### src/rtl/timeout_scheduler_pkg.sv
// Shared state encoding, default sizes and helpers for the timeout scheduler.
package timeout_scheduler_pkg;

    localparam int TS_NUM_REQ       = 4;
    localparam int TS_COUNTER_WIDTH = 8;
    localparam int IDX_W            = $clog2(TS_NUM_REQ);
    localparam int MAX_REQ          = 32;

    typedef enum logic [1:0] {
        IDLE = 2'd0,
        RUN  = 2'd1,
        DONE = 2'd2
    } state_e;

    function automatic logic [4:0] onehot_to_index(input logic [MAX_REQ-1:0] onehot);
        logic [4:0] idx;
        idx = 5'd0;
        for (int i = 0; i < MAX_REQ; i++) begin
            if (onehot[i]) begin
                idx = 5'(i);
            end else begin
                idx = idx;
            end
        end
        return idx;
    endfunction

endpackage

### src/rtl/timeout_scheduler_rr_arbiter.sv
// Combinational winner selection for the shared timer.
// TIMEOUT_SCHEDULER_FIXED_PRIO_EN: lowest index wins and rr_ptr is ignored.
module timeout_scheduler_rr_arbiter
    import timeout_scheduler_pkg::*;
#(
    parameter int NUM_REQ = TS_NUM_REQ,
    parameter int IW      = IDX_W
) (
    input  logic [NUM_REQ-1:0] req,
    input  logic [IW-1:0]      rr_ptr,
    output logic [IW-1:0]      winner,
    output logic               valid
);

    logic [NUM_REQ-1:0] rot_s;
    int                 base_s;
    int                 sum_s;

`ifdef TIMEOUT_SCHEDULER_FIXED_PRIO_EN
    logic unused_ptr_s;
    assign unused_ptr_s = ^rr_ptr;
    assign rot_s        = req;
    assign base_s       = 0;
`else
    logic [2*NUM_REQ-1:0] dbl_s;
    // Rotate so that bit 0 of rot_s is the requester at rr_ptr.
    assign dbl_s  = {req, req};
    assign rot_s  = NUM_REQ'(dbl_s >> rr_ptr);
    assign base_s = int'(rr_ptr);
`endif

    // Lowest set bit of the rotated vector wins; map it back to a requester index.
    always_comb begin
        winner = {IW{1'b0}};
        sum_s  = 0;
        for (int i = NUM_REQ - 1; i >= 0; i--) begin
            if (rot_s[i]) begin
                sum_s = base_s + i;
                if (sum_s >= NUM_REQ) begin
                    winner = IW'(sum_s - NUM_REQ);
                end else begin
                    winner = IW'(sum_s);
                end
            end else begin
                winner = winner;
            end
        end
    end

    assign valid = |req;

endmodule

### src/rtl/timeout_scheduler.sv
// One countdown timer shared by NUM_REQ requesters: arbitrate, load, count, pulse done.
// TIMEOUT_SCHEDULER_FIXED_PRIO_EN selects fixed lowest-index priority instead of round-robin.
module timeout_scheduler
    import timeout_scheduler_pkg::*;
#(
    parameter int NUM_REQ       = TS_NUM_REQ,
    parameter int COUNTER_WIDTH = TS_COUNTER_WIDTH
) (
    input  logic                             clk_in,
    input  logic                             reset,
    input  logic [NUM_REQ-1:0]               req,
    input  logic [NUM_REQ*COUNTER_WIDTH-1:0] value,
    output logic [NUM_REQ-1:0]               grant,
    output logic [NUM_REQ-1:0]               done,
    output logic                             busy,
    output logic [COUNTER_WIDTH-1:0]         counter
);

    localparam int REQ_IDX_W = $clog2(NUM_REQ);

    state_e                   state_r, state_nxt_s;
    logic [NUM_REQ-1:0]       grant_r, grant_nxt_s;
    logic [NUM_REQ-1:0]       done_r, done_nxt_s;
    logic [COUNTER_WIDTH-1:0] counter_r, counter_nxt_s;
    logic                     busy_r, busy_nxt_s;
    logic [COUNTER_WIDTH-1:0] load_val_s;
    logic [REQ_IDX_W-1:0]     rr_ptr_s;
    logic [REQ_IDX_W-1:0]     winner_s;
    logic                     win_valid_s;
    logic                     owner_req_s;

    timeout_scheduler_rr_arbiter #(
        .NUM_REQ (NUM_REQ),
        .IW      (REQ_IDX_W)
    ) u_arb (
        .req    (req),
        .rr_ptr (rr_ptr_s),
        .winner (winner_s),
        .valid  (win_valid_s)
    );

`ifdef TIMEOUT_SCHEDULER_FIXED_PRIO_EN
    assign rr_ptr_s = {REQ_IDX_W{1'b0}};
`else
    logic [REQ_IDX_W-1:0] rr_ptr_r, rr_ptr_nxt_s;

    // Pointer moves just past each new owner so it queues behind the others.
    always_comb begin
        rr_ptr_nxt_s = rr_ptr_r;
        if (state_r == IDLE && win_valid_s) begin
            if (winner_s == REQ_IDX_W'(NUM_REQ - 1)) begin
                rr_ptr_nxt_s = {REQ_IDX_W{1'b0}};
            end else begin
                rr_ptr_nxt_s = winner_s + REQ_IDX_W'(1);
            end
        end else begin
            rr_ptr_nxt_s = rr_ptr_r;
        end
    end

    // Round-robin pointer register.
    always_ff @(posedge clk_in or posedge reset) begin
        if (reset) begin
            rr_ptr_r <= {REQ_IDX_W{1'b0}};
        end else begin
            rr_ptr_r <= rr_ptr_nxt_s;
        end
    end

    assign rr_ptr_s = rr_ptr_r;
`endif

    // Reload count of the current arbitration winner.
    always_comb begin
        load_val_s = {COUNTER_WIDTH{1'b0}};
        for (int i = 0; i < NUM_REQ; i++) begin
            if (winner_s == REQ_IDX_W'(i)) begin
                load_val_s = value[i*COUNTER_WIDTH +: COUNTER_WIDTH];
            end else begin
                load_val_s = load_val_s;
            end
        end
    end

    assign owner_req_s = |(req & grant_r);

    // State and registered outputs.
    always_ff @(posedge clk_in or posedge reset) begin
        if (reset) begin
            state_r   <= IDLE;
            grant_r   <= {NUM_REQ{1'b0}};
            done_r    <= {NUM_REQ{1'b0}};
            counter_r <= {COUNTER_WIDTH{1'b0}};
            busy_r    <= 1'b0;
        end else begin
            state_r   <= state_nxt_s;
            grant_r   <= grant_nxt_s;
            done_r    <= done_nxt_s;
            counter_r <= counter_nxt_s;
            busy_r    <= busy_nxt_s;
        end
    end

    // Next-state logic; abort takes precedence over expiry in RUN.
    always_comb begin
        state_nxt_s = state_r;
        case (state_r)
            IDLE: begin
                if (!win_valid_s) begin
                    state_nxt_s = IDLE;
                end else if (load_val_s == {COUNTER_WIDTH{1'b0}}) begin
                    state_nxt_s = DONE;
                end else begin
                    state_nxt_s = RUN;
                end
            end
            RUN: begin
                if (!owner_req_s) begin
                    state_nxt_s = IDLE;
                end else if (counter_r <= COUNTER_WIDTH'(1)) begin
                    state_nxt_s = DONE;
                end else begin
                    state_nxt_s = RUN;
                end
            end
            DONE:    state_nxt_s = IDLE;
            default: state_nxt_s = IDLE;
        endcase
    end

    // Next values of the registered outputs.
    always_comb begin
        grant_nxt_s   = grant_r;
        counter_nxt_s = counter_r;
        case (state_r)
            IDLE: begin
                if (win_valid_s) begin
                    grant_nxt_s   = NUM_REQ'(1) << winner_s;
                    counter_nxt_s = load_val_s;
                end else begin
                    grant_nxt_s   = {NUM_REQ{1'b0}};
                end
            end
            RUN: begin
                if (!owner_req_s) begin
                    grant_nxt_s   = {NUM_REQ{1'b0}};
                    counter_nxt_s = {COUNTER_WIDTH{1'b0}};
                end else if (counter_r <= COUNTER_WIDTH'(1)) begin
                    counter_nxt_s = {COUNTER_WIDTH{1'b0}};
                end else begin
                    counter_nxt_s = counter_r - COUNTER_WIDTH'(1);
                end
            end
            DONE: begin
                grant_nxt_s = {NUM_REQ{1'b0}};
            end
            default: begin
                grant_nxt_s   = {NUM_REQ{1'b0}};
                counter_nxt_s = {COUNTER_WIDTH{1'b0}};
            end
        endcase
        if (state_nxt_s == DONE) begin
            done_nxt_s = grant_nxt_s;
        end else begin
            done_nxt_s = {NUM_REQ{1'b0}};
        end
        busy_nxt_s = (state_nxt_s != IDLE);
    end

    assign grant   = grant_r;
    assign done    = done_r;
    assign busy    = busy_r;
    assign counter = counter_r;

endmodule

### config.mk
export PLATFORM = ihp-sg13g2
export DESIGN_NAME = timeout_scheduler
export DESIGN_NICKNAME = d
export VERILOG_FILES = /design/src/rtl/timeout_scheduler_pkg.sv /design/src/rtl/timeout_scheduler_rr_arbiter.sv /design/src/rtl/timeout_scheduler.sv
export SDC_FILE = /design/constraint.sdc
export NUM_CORES = 1
export LEC_CHECK = 0
export ABC_AREA = 1
export BUFFER_PORTS_ARGS = -buffer_cell sg13g2_buf_2
export CORE_MARGIN = 20
export CORE_UTILIZATION = 53
export CTS_BUF_LIST = sg13g2_buf_16
export CTS_CLUSTER_DIAMETER = 150
export DETAILED_ROUTE_END_ITERATION = 6
export HOLD_SLACK_MARGIN = 0.05
export PLACE_DENSITY = 0.9
export SETUP_SLACK_MARGIN = 0.1
export SLEW_MARGIN = 5
export SYNTH_ARGS = -nofsm -noshare
export SYNTH_HDL_FRONTEND = slang
export SYNTH_SLANG_ARGS = --single-unit
### constraint.sdc
create_clock -name clk_in -period 1.9 [get_ports clk_in]
set_clock_uncertainty 0.1 [all_clocks]
set_input_delay 0.095 -clock clk_in [delete_from_list [all_inputs] [get_ports clk_in]]
set_output_delay 0.095 -clock clk_in [all_outputs]
set_load 0.02 [all_outputs]
## Yosys cells after proc, flatten, opt, wreduce, memory -nomap -nowiden

Index checks and enable logic that the tools add are counted.

- Add/subtract/negate cells: 9
- Order comparisons: 5
- Eq/ne operators: 7
- Shifts and indexed selects: 2
- Multiplexer cells: 26
- Bitwise gates (word level): 2
- Reduce and logical (&&, ||, !) cells: 8

Operator list:

| kind | number |
|---|---|
| 8-bit two-way mux | 7 |
| 2-bit two-way mux | 13 |
| 8-bit case mux with 3 select lines | 1 |
| 4-bit two-way mux | 3 |
| 3-bit greater-or-equal comparator, second input constant | 3 |
| 2-bit equality test, second input constant | 4 |
| 8-bit by 1-bit <= comparator with 1-bit output, second input constant | 1 |
| 8-bit logical NOT | 1 |
| 4-bit case mux with 2 select lines | 1 |
| 4-bit OR reduction | 2 |
| 8-bit by 2-bit >> shifter with 4-bit output | 1 |
| 2-bit by 1-bit subtractor with 2-bit output, second input constant | 4 |
| 8-bit by 1-bit subtractor with 8-bit output, second input constant | 1 |
| 2-bit by 2-bit adder with 3-bit output, second input constant | 2 |
| 4-bit AND | 1 |
| 2-bit by 1-bit equality test with 1-bit output, second input constant | 2 |
| 2-bit logical NOT | 2 |
| 2-bit case mux with 2 select lines | 1 |
| 1-bit by 2-bit left shift with 4-bit output, first input constant | 1 |
| 2-bit by 1-bit adder with 3-bit output, second input constant | 1 |
| 2-bit by 3-bit greater-or-equal comparator with 1-bit output, second input constant | 1 |
| 2-bit by 1-bit adder with 2-bit output, second input constant | 1 |
| 2-bit != test, second input constant | 1 |
| 2-bit AND reduction | 1 |
| 3 further kinds | 3 |

- Flip-flop bits (word level): 21
- Input port bits: 38
- Word-level logic and storage cells: 65

## Logic depth before layout (Yosys ltp)

Gate-level depths: netlist of run 1.

- Depth after elaboration: 18
- Mapped depth: 17
- Depth with buffers taken out: 17

## Modules after synthesis

A second synthesis of run 1 with hierarchy kept.

- Cells, all modules: 213
- Area total of the unflattened synthesis: 2759.3 um2

Modules (own cells, without submodules):

| module | instances | cells an instance | area each (um2) | seq. area each (um2) |
|---|---|---|---|---|
| timeout_scheduler | 1 | 178 | 2436.3 | 1028.8 |
| timeout_scheduler_rr_arbiter | 1 | 35 | 323.0 | 0.0 |

## Worst setup path before layout of run 1

Ideal clock, no wire load.

- Path kind: reg-to-reg
- Start point: register rr_ptr_r[0]
- End point: register done_r[0], in the netlist done[0]
- Arrival time: 1431 ps
- Required time: 1674 ps
- Path slack: 243 ps
- Cell stages (with the launch flop): 15
- Buffers on the path: 0
- Cells stage by stage: dfrbpq_1 inv_4 nor2_2 nor3_2 o21ai_1 a21oi_2 nor2_2 nor2_2 nand2_1 nand2_2 nor2_2 nand2_2 nor2_2 nand3_1 a21oi_1

- Longest elaborated chain between the ends: 18
- Elaborated cells between the ends (all ways): 37

Ends and longest elaborated chain:

| item | line | source |
|---|---|---|
| start: declaration | timeout_scheduler.sv:45 | `logic [REQ_IDX_W-1:0] rr_ptr_r, rr_ptr_nxt_s;` |
| start signal: assignment | timeout_scheduler.sv:64 | `rr_ptr_r <= {REQ_IDX_W{1'b0}};` |
| start signal: assignment | timeout_scheduler.sv:66 | `rr_ptr_r <= rr_ptr_nxt_s;` |
| 2-bit by 2-bit adder with 3-bit output | timeout_scheduler_rr_arbiter.sv:38 | `sum_s = base_s + i;` |
| 3-bit greater-or-equal comparator / 2-bit by 1-bit subtractor with 2-bit output (equally long branches) | timeout_scheduler_rr_arbiter.sv:39, timeout_scheduler_rr_arbiter.sv:40 |  |
| 2-bit two-way mux | timeout_scheduler_rr_arbiter.sv:39 | `if (sum_s >= NUM_REQ) begin` |
| 2-bit two-way mux (3 in a row) | timeout_scheduler_rr_arbiter.sv:37 | `if (rot_s[i]) begin` |
| 2-bit two-way mux (*) | timeout_scheduler_rr_arbiter.sv:37 |  |
| 2-bit logical NOT | timeout_scheduler.sv:77 | `if (winner_s == REQ_IDX_W'(i)) begin` |
| 8-bit two-way mux (4 in a row) | timeout_scheduler.sv:77 |  |
| 8-bit logical NOT | timeout_scheduler.sv:111 | `end else if (load_val_s == {COUNTER_WIDTH{1'b0}}) begin` |
| 2-bit two-way mux | timeout_scheduler.sv:111 |  |
| 2-bit two-way mux | timeout_scheduler.sv:109 | `if (!win_valid_s) begin` |
| 2-bit case mux with 2 select lines | timeout_scheduler.sv:107 | `case (state_r)` |
| 2-bit equality test | timeout_scheduler.sv:162 | `if (state_nxt_s == DONE) begin` |
| 4-bit two-way mux (*) | timeout_scheduler.sv:162 |  |
| net done_nxt_s[0] | timeout_scheduler.sv:23 | `logic [NUM_REQ-1:0] done_r, done_nxt_s;` |
| end signal: assignment | timeout_scheduler.sv:92 | `done_r <= {NUM_REQ{1'b0}};` |
| end signal: assignment | timeout_scheduler.sv:98 | `done_r <= done_nxt_s;` |
| end: declaration | timeout_scheduler.sv:23 |  |

Mark *: on every way through the listed nets, which the timed path passes. The rest lies on a longest branch.
A chain may end at the register's enable or synchronous reset.

## Final worst setup path of run 1

- Start point: register rr_ptr_r[0]
- End point: register done_r[3], in the netlist done[3]

The elaborated chain is that of the path after synthesis.

==> impl_metrics.toml, run 1 <==
[timing]
tightest_slew_ns = 0.236
slew_violations = 0
fmax_mhz = 527
maxSlewHeadroom_pct = 90.6
rsz0062_at_grt = "true"
finalCritPeriodShare_pct = 99.8
setup_viol = 0
drv_fanout = 0
worst_slack_ns = 0.00352
hold_viol_final = 0
period_needed_ns = 1.90

[worst_setup_path]
cp_common_cell = "nand2_2"
worst-path-max-fanout = 7
cp_slowest_stage_delay_ns = 0.22
crit_type = "flop to flop"
critical-path-top-delay-family = "simple AND/OR/NAND/NOR gates"
crit_chain = "inv_4 > nor2_2 > nor3_2 > o21ai_1 > buf_2 > nand2_2 > nand2_2 > nand2_2 > buf_1 > nand3_1 > nand2_1 > nor2_1 > nand2_2 > nor2_2 > nand3_1 > buf_4 > a21oi_2"
crit_required_ns = 1.80
cp-end-kind = "flop"
critPathLaunchType = "flop"
crit_buf_inv = 4
cp.arrival_ns = 1.80
critical_path.slowest_cell = "dfrbpq_2"

[clock_network]
cts_buffer_depth = 2
h-tree-depth = 2
cts_tree = "built"
clock-sinks = 21
clk_latency_ns = 0.13
clockRootBuffer = "buf_16"
cts.clk_slew.worst_paths_ns = 0.02
numCtsBuffers = 5

[logic_synthesis]
yosys.area.top_type = "dfrbpq_1"
synth.area.top_cells = "dfrbpq_1, nand2_1, nand2_2"
synth_most_common_cell = "nand2_1"
syn_inst = 234
ys_ff_latch = 21
yosys.area.top_type_share_pct = 35.9
ys_dominant_reg_cell = "dfrbpq_1"
ys_types = 24
synth_common_cells = "nand2_1, inv_1, dfrbpq_1, nor2_1, nand2_2"
yosys_warnings = 1
netlist_area_sq_um = 2860
syn_nets = 272
avgSynthCellArea_sq_um = 12.2
synth.yosys.seq_area_share_pct = 35.9

[floorplan]
core-area_sq_um = 4960
start_util_pct = 57.7
well_tap_count = 0
num_io_pins = 55
die_h_um = 114
rows = 18
die_area_sq_um = 12900
fp.dieW_um = 114

[flow_run]
drv_cap = 0

[grt]
first_global_vias = 1764
antenna_found_initial = 0
grt_max_degree = 9
grt_use_total_pct = 7.44
grt_pass1_wl_um = 10600
gr-total-overflow = 0

[drt]
drtIter0Drc = 127
viasPerCell = 5.79
routedWlPerCell_um = 22.8
vias = 1863
drc = 0
routed_wl_um = 7340
dr.pass1.iters = 4
final_antenna_net_count = 0

[placed_design]
place_congestion = 0.598
hpwl_um = 5470
post-place-ws_ns = -0.0447
numPortBuffers = 54

[cells_and_area]
diodes = 0
area_growth_pct = 36.8
nNetsFinal = 359
nFillCells = 207
drive_gt1_share_pct = 40.4

[worst_hold_path]
min_path_type = "primary input to asynchronous set/reset pin"

[outcome]
status = "complete, no violations"
[per-layer routing]
layer	global-route usage [%]	part of all wire, %	wire [um]
Metal2	19.0	50	3690
Metal3	11.6	44	3230
Metal4	0.0760	5.7	422
Metal5	0	0	0
[state kept, by name, indices dropped and copies added (netlist names)]
name / cells
done: 4
state_r: 2
rr_ptr_r: 2
counter: 8
busy: 1
grant: 4
[metrics by stage]
| stage | cells | util, % | setup TNS [ns] | hold slack [ns] | area, sq um |
|---|---|---|---|---|---|
| after floorplan | 234 | - | 0 | 0.187 | 2860 |
| after global placement | 298 | 68.8 | 0 | 0.220 | 3420 |
| after detailed placement | 298 | 68.8 | -0.120 | 0.221 | 3420 |
| after CTS | 309 | 74.4 | 0 | 0.124 | 3690 |
| after global routing | 322 | 78.9 | -0.434 | 0.137 | 3920 |
| final | 322 | 78.9 | 0 | 0.125 | 3920 |
[worst paths after layout]
kind                                          from                      to  slack, ns  depth (start not counted)
hold / removal                               reset  counter[2]$_DFFE_PP0P_       0.13                          2
hold reg to reg             counter[5]$_DFFE_PP0P_  counter[5]$_DFFE_PP0P_       0.23                          2
min in group clk_in                       value[2]  counter[2]$_DFFE_PP0P_       0.22                          5
max in group asynchronous                    reset       done[2]$_DFF_PP0_       1.07                          4
setup / recovery           rr_ptr_r[0]$_DFFE_PP0P_       done[3]$_DFF_PP0_      0.004                         17
setup reg to reg           rr_ptr_r[0]$_DFFE_PP0P_       done[3]$_DFF_PP0_      0.004                         17
[cell families (layout without fill, tap and decap cells)]
kind of cell,Yosys count,in the layout,synth area share (%)
XOR/XNOR,3,3,1.52
flip-flops,21,21,35.9
AO/OA/AOI/OAI,35,35,12.2
AND/OR/NAND/NOR,143,143,43.3
buffers and inverters,32,120,7.10
[worst register-to-register path: stages (launching register included)]
cell	delay, ns
dfrbpq_2	0.22
inv_4	0.06
nor2_2	0.11
nor3_2	0.08
o21ai_1	0.14
buf_2	0.12
nand2_2	0.04
nand2_2	0.03
nand2_2	0.11
buf_1	0.10
nand3_1	0.05
nand2_1	0.08
nor2_1	0.09
nand2_2	0.07
nor2_2	0.07
nand3_1	0.10
buf_4	0.12
a21oi_2	0.06
[cells in the final DEF, fill, tap and decap left out, drive strengths merged]
| cell type | instances |
|---|---|
| buf | 87 |
| nand2 | 76 |
| nor2 | 37 |
| inv | 33 |
| dfrbpq | 21 |
| a21oi | 20 |
| nand3 | 15 |
| nor3 | 9 |
| a22oi | 8 |
| o21ai | 6 |
| nor4 | 2 |
| xnor2 | 2 |
| nand2b | 2 |
| nor2b | 1 |
| nand4 | 1 |
| a221oi | 1 |
| xor2 | 1 |
[area by class of cell]
class	count	area, sq um	area share, %
clock inverters	3	16.3	0.417
flip-flops and latches	21	1030	26.4
inverters	30	176	4.49
repair buffers	82	744	19.0
multi-input cells	181	1720	44.0
clock buffers	5	227	5.79
[repair_timing]
action                                  CTS  global route
hold buffers                              0             0
pin swaps                                 0            21
endpoints found under the setup margin    7            11
setup buffers                             3            13
resized for setup                         3            27
Power of run 1 is not shown: default switching activity piles up to over one toggle a cycle in this logic, so the estimate is an artifact.
==> run 2, diff against run 1 <==
==> constraint.sdc (replaced) <==
create_clock -name clk_in -period 2.1 [get_ports clk_in]
set_clock_uncertainty 0.1 [all_clocks]
set_input_delay 0.105 -clock clk_in [delete_from_list [all_inputs] [get_ports clk_in]]
set_output_delay 0.105 -clock clk_in [all_outputs]
set_load 0.02 [all_outputs]
==> impl_metrics.toml, run 2 (same netlist as run 1, synthesis figures left out) <==
[outcome]
status = "complete, no violations"

[floorplan]
well_tap_count = 0
start_util_pct = 57.7
core-area_sq_um = 4960
die_area_sq_um = 12900
num_io_pins = 55
die_h_um = 114
fp.dieW_um = 114
rows = 18

[worst_setup_path]
worst-path-max-fanout = 8
critical-path-top-delay-family = "simple AND/OR/NAND/NOR gates"
cp.arrival_ns = 1.78
cp_slowest_stage_delay_ns = 0.23
critical_path.slowest_cell = "dfrbpq_2"
crit_required_ns = 2.01
crit_type = "flop to flop"
cp-end-kind = "flop"
critPathLaunchType = "flop"
cp_common_cell = "nor2_2"
crit_chain = "inv_4 > nor2_2 > nor3_2 > o21ai_1 > a21oi_2 > nor2_2 > nor2_2 > buf_2 > nand2_1 > nand2_2 > nor2_2 > nand2_2 > nor2_2 > nand3_1 > buf_4 > a21oi_2"
crit_buf_inv = 3

[grt]
grt_max_degree = 9
gr-total-overflow = 0
grt_use_total_pct = 7.56
first_global_vias = 1790
grt_pass1_wl_um = 10800
antenna_found_initial = 0

[placed_design]
post-place-ws_ns = 0.0635
hpwl_um = 5580
place_congestion = 0.599
dp_cells = 295
numPortBuffers = 54

[cells_and_area]
layout_common_cells = "nand2_1, buf_2, inv_1, nor2_2"
diodes = 0
nNetsFinal = 354
layout_commonest_cell = "nand2_1"
area_growth_pct = 32.3
finalNonFillerCells = 317
drive_gt1_share_pct = 35.6
largest_reg_flops = 8

[clock_network]
clock-sinks = 21
numCtsBuffers = 5
h-tree-depth = 2
cts.clk_slew.worst_paths_ns = 0.02
cts_hold_buffers = 0
cts_tree = "built"
clk_latency_ns = 0.13
cts_buffer_depth = 2
clockRootBuffer = "buf_16"

[drt]
route.top_layer_used = "Metal4"
drtIter0Drc = 88
viasPerCell = 5.77
vias = 1830
final_antenna_net_count = 0
routed_wl_um = 7070
metal2Wirelength_um = 3600
dr_wl_metal4_um = 334
drc = 0
routedWlPerCell_um = 22.3
metal3_length_um = 3130
dr.pass1.iters = 4

[timing]
period_needed_ns = 1.88
finalCritPeriodShare_pct = 89.3
maxSlewHeadroom_pct = 91.7
totalNegativeSetupSlack_ns = 0
setup_viol = 0
hold_viol_final = 0
fmax_mhz = 533
worst_slack_ns = 0.224
slew_violations = 0
tightest_slew_ns = 0.208
rsz0062_at_grt = "false"
drv_fanout = 0

[worst_hold_path]
min_path_type = "primary input to asynchronous set/reset pin"

[flow_run]
drv_cap = 0
run 2: cell count changes in the layout (fill, tap and decap cells not counted), moves of 2 or more:
cell | before | now
nand2_1 | 47 | 56
nand2_2 | 29 | 20
a21oi_1 | 12 | 17
a21oi_2 | 8 | 3
buf_1 | 22 | 20
run 2: metal layers:
metal	vias up	global-route usage (%)
Metal3	66	12.1
Metal4	0	0.266
Metal1	935	-
Metal2	829	18.7
Metal5	-	0
run 2: area by class of cell:
class	instances	area, sq um
multi-input combinational	181	1660
inverter	30	172
clock inverter	3	16.3
fill	236	1180
clock buffer	5	227
timing repair buffer	77	682
sequential	21	1030
run 2: timing repair:
| action | 4_1_cts | 5_1_grt |
|---|---|---|
| resized for setup | 0 | 12 |
| setup endpoints to repair | 4 | 10 |
| pin swaps | 1 | 6 |
| gates cloned | 0 | 0 |
| setup buffers | 1 | 13 |
run 2: worst paths after layout:
check                                              from                endpoint  slack (ns)  cells after the start
worst max-delay path            rr_ptr_r[0]$_DFFE_PP0P_       done[3]$_DFF_PP0_        0.22                     16
worst min-delay path                              reset  counter[5]$_DFFE_PP0P_        0.13                      2
worst max register to register  rr_ptr_r[0]$_DFFE_PP0P_       done[3]$_DFF_PP0_        0.22                     16
worst min register to register   counter[6]$_DFFE_PP0P_  counter[6]$_DFFE_PP0P_        0.24                      2
max in group asynchronous                         reset    state_r[1]$_DFF_PP0_        1.28                      4
min in group clk_in                            value[8]  counter[0]$_DFFE_PP0P_        0.23                      5
run 2: per-stage QoR:
stage          util, %  hold WS (ns)  cell area, sq um
2_1_floorplan        -         0.197              2860
3_3_place_gp      68.2         0.221              3390
3_5_place_dp      68.2         0.238              3390
4_1_cts           73.4         0.130              3650
5_1_grt           76.3         0.137              3790
6_report          76.3         0.131              3790
run 2: worst reg2reg max path, stage delays in order (launching register included):
cell	delay (ns)
dfrbpq_2	0.23
inv_4	0.07
nor2_2	0.09
nor3_2	0.07
o21ai_1	0.16
a21oi_2	0.10
nor2_2	0.15
nor2_2	0.10
buf_2	0.11
nand2_1	0.05
nand2_2	0.06
nor2_2	0.07
nand2_2	0.06
nor2_2	0.06
nand3_1	0.10
buf_4	0.11
a21oi_2	0.06
Power of run 2 is left out for the same reason.
==> run 3, diff against run 2 <==
--- a/config.mk
+++ b/config.mk
@@ -8,12 +8,12 @@
 export ABC_AREA = 1
 export BUFFER_PORTS_ARGS = -buffer_cell sg13g2_buf_2
 export CORE_MARGIN = 20
-export CORE_UTILIZATION = 53
+export CORE_UTILIZATION = 57
 export CTS_BUF_LIST = sg13g2_buf_16
 export CTS_CLUSTER_DIAMETER = 150
 export DETAILED_ROUTE_END_ITERATION = 6
 export HOLD_SLACK_MARGIN = 0.05
-export PLACE_DENSITY = 0.9
+export PLACE_DENSITY = 0.95
 export SETUP_SLACK_MARGIN = 0.1
 export SLEW_MARGIN = 5
 export SYNTH_ARGS = -nofsm -noshare
==> constraint.sdc (replaced) <==
create_clock -name clk_in -period 2.18 [get_ports clk_in]
set_clock_uncertainty 0.1 [all_clocks]
set_input_delay 0.109 -clock clk_in [delete_from_list [all_inputs] [get_ports clk_in]]
set_output_delay 0.109 -clock clk_in [all_outputs]
set_load 0.02 [all_outputs]
==> impl_metrics.toml, run 3 (same netlist as run 1, synthesis figures left out) <==
[cells_and_area]
multiInputGateArea_sq_um = 1630
diodes = 0
largest_reg_flops = 8
layout_common_cells = "nand2_1, buf_2, inv_1, nor2_1, dfrbpq_1"
nNetsFinal = 339
drive_gt1_share_pct = 34.1
seq_area_sq_um = 1030
layout_commonest_cell = "nand2_1"
area_growth_pct = 26.9
nFillCells = 226

[worst_setup_path]
cp.arrival_ns = 1.81
crit_chain = "inv_4 > nor2_2 > nor3_2 > o21ai_1 > a21oi_2 > nor2_2 > nor2_2 > buf_1 > nand2_1 > nand2_1 > nor2_2 > nand2_2 > nor2_2 > nand3_1 > buf_4 > a21oi_1"
crit_type = "flop to flop"
cp-end-kind = "flop"
startpoint = "rr_ptr_r[0]$_DFFE_PP0P_"
reg2reg_depth = 16
worst-path-max-fanout = 8
timing.rr.start = "rr_ptr_r[0]$_DFFE_PP0P_"
cp_common_cell = "nor2_2"
critPathLaunchType = "flop"
critical_path.slowest_cell = "dfrbpq_2"
r2r-end = "done[2]$_DFF_PP0_"
crit_required_ns = 2.08
worst-r2r-setup-slack_ns = 0.27
cp_slowest_stage_delay_ns = 0.24

[drt]
dr.pass1.iters = 4
viasPerCell = 5.75
final_antenna_net_count = 0
vias = 1735
drc = 0
drtIter0Drc = 99
routedWlPerCell_um = 21.2
routed_wl_um = 6410

[grt]
grt_pass1_wl_um = 10000
first_global_vias = 1691
grt_use_total_pct = 7.34
antenna_found_initial = 0
grt_max_degree = 9
gr-total-overflow = 0

[placed_design]
place_congestion = 0.592
numPortBuffers = 54
hpwl_um = 5180

[timing]
tightest_slew_ns = 0.347
rsz0062_at_grt = "false"
period_needed_ns = 1.91
drv_fanout = 0
fmax_mhz = 525
hold_viol_final = 0
finalCritPeriodShare_pct = 87.4
slew_violations = 0
maxSlewHeadroom_pct = 86.2
setup_viol = 0
totalNegativeSetupSlack_ns = 0

[floorplan]
start_util_pct = 59.6
die_h_um = 111
num_io_pins = 55
rows = 18
core-area_sq_um = 4800
die_area_sq_um = 12300
well_tap_count = 0
fp.dieW_um = 111

[clock_network]
numCtsBuffers = 5
cts.clk_slew.worst_paths_ns = 0.02
cts_hold_buffers = 0
clk_latency_ns = 0.13
clockRootBuffer = "buf_16"
cts_tree = "built"
cts_buffer_depth = 2
clock-sinks = 21
h-tree-depth = 2

[outcome]
status = "complete, no violations"

[worst_hold_path]
min_path_type = "primary input to asynchronous set/reset pin"

[flow_run]
drv_cap = 0
-- run 3: through the flow --
step                      cell area [sq um]  setup WS [ns]  utilization (%)  hold WS (ns)  std cells
after floorplan                        2860          0.523                -         0.201        234
after global placement                 3370          0.295             70.3         0.221        293
after detailed placement               3370          0.189             70.3         0.224        293
after CTS                              3620          0.181             75.3         0.193        301
after global routing                   3630         0.0994             75.7         0.222        302
final                                  3630          0.274             75.7         0.200        302
-- run 3: routing by layer --
metal	up-vias	GRT usage, %	wire [um]
Metal1	904	-	-
Metal2	777	19.3	3370
Metal3	54	11.1	2820
Metal4	0	0	221
Metal5	-	0	0
-- run 3: worst max-delay path, delay by kind of cell (launching register included) --
| family | cells | cell delay [ns] |
|---|---|---|
| AO/OA/AOI/OAI | 3 | 0.30 |
| buffers and inverters | 3 | 0.31 |
| flip-flops | 1 | 0.24 |
| AND/OR/NAND/NOR | 10 | 0.81 |
-- run 3: repair_timing --
item,in CTS,in global routing
setup endpoints to repair,0,5
resized for setup,0,1
setup buffers,0,1
hold endpoints to repair,0,0
-- run 3: area by class of cell --
cell class / instances / share of cell area [%]
timing repair buffer: 62 / 15.3
inverter: 30 / 4.75
multi-input combinational: 181 / 44.9
clock buffer: 5 / 6.24
sequential: 21 / 28.4
clock inverter: 3 / 0.450
-- run 3: worst max path at each step --
stage                        end
2_1_floorplan  done[0]$_DFF_PP0_
3_3_place_gp   done[0]$_DFF_PP0_
3_5_place_dp   done[2]$_DFF_PP0_
4_1_cts        done[2]$_DFF_PP0_
5_1_grt        done[3]$_DFF_PP0_
6_report       done[2]$_DFF_PP0_
Power of run 3 is left out for the same reason.
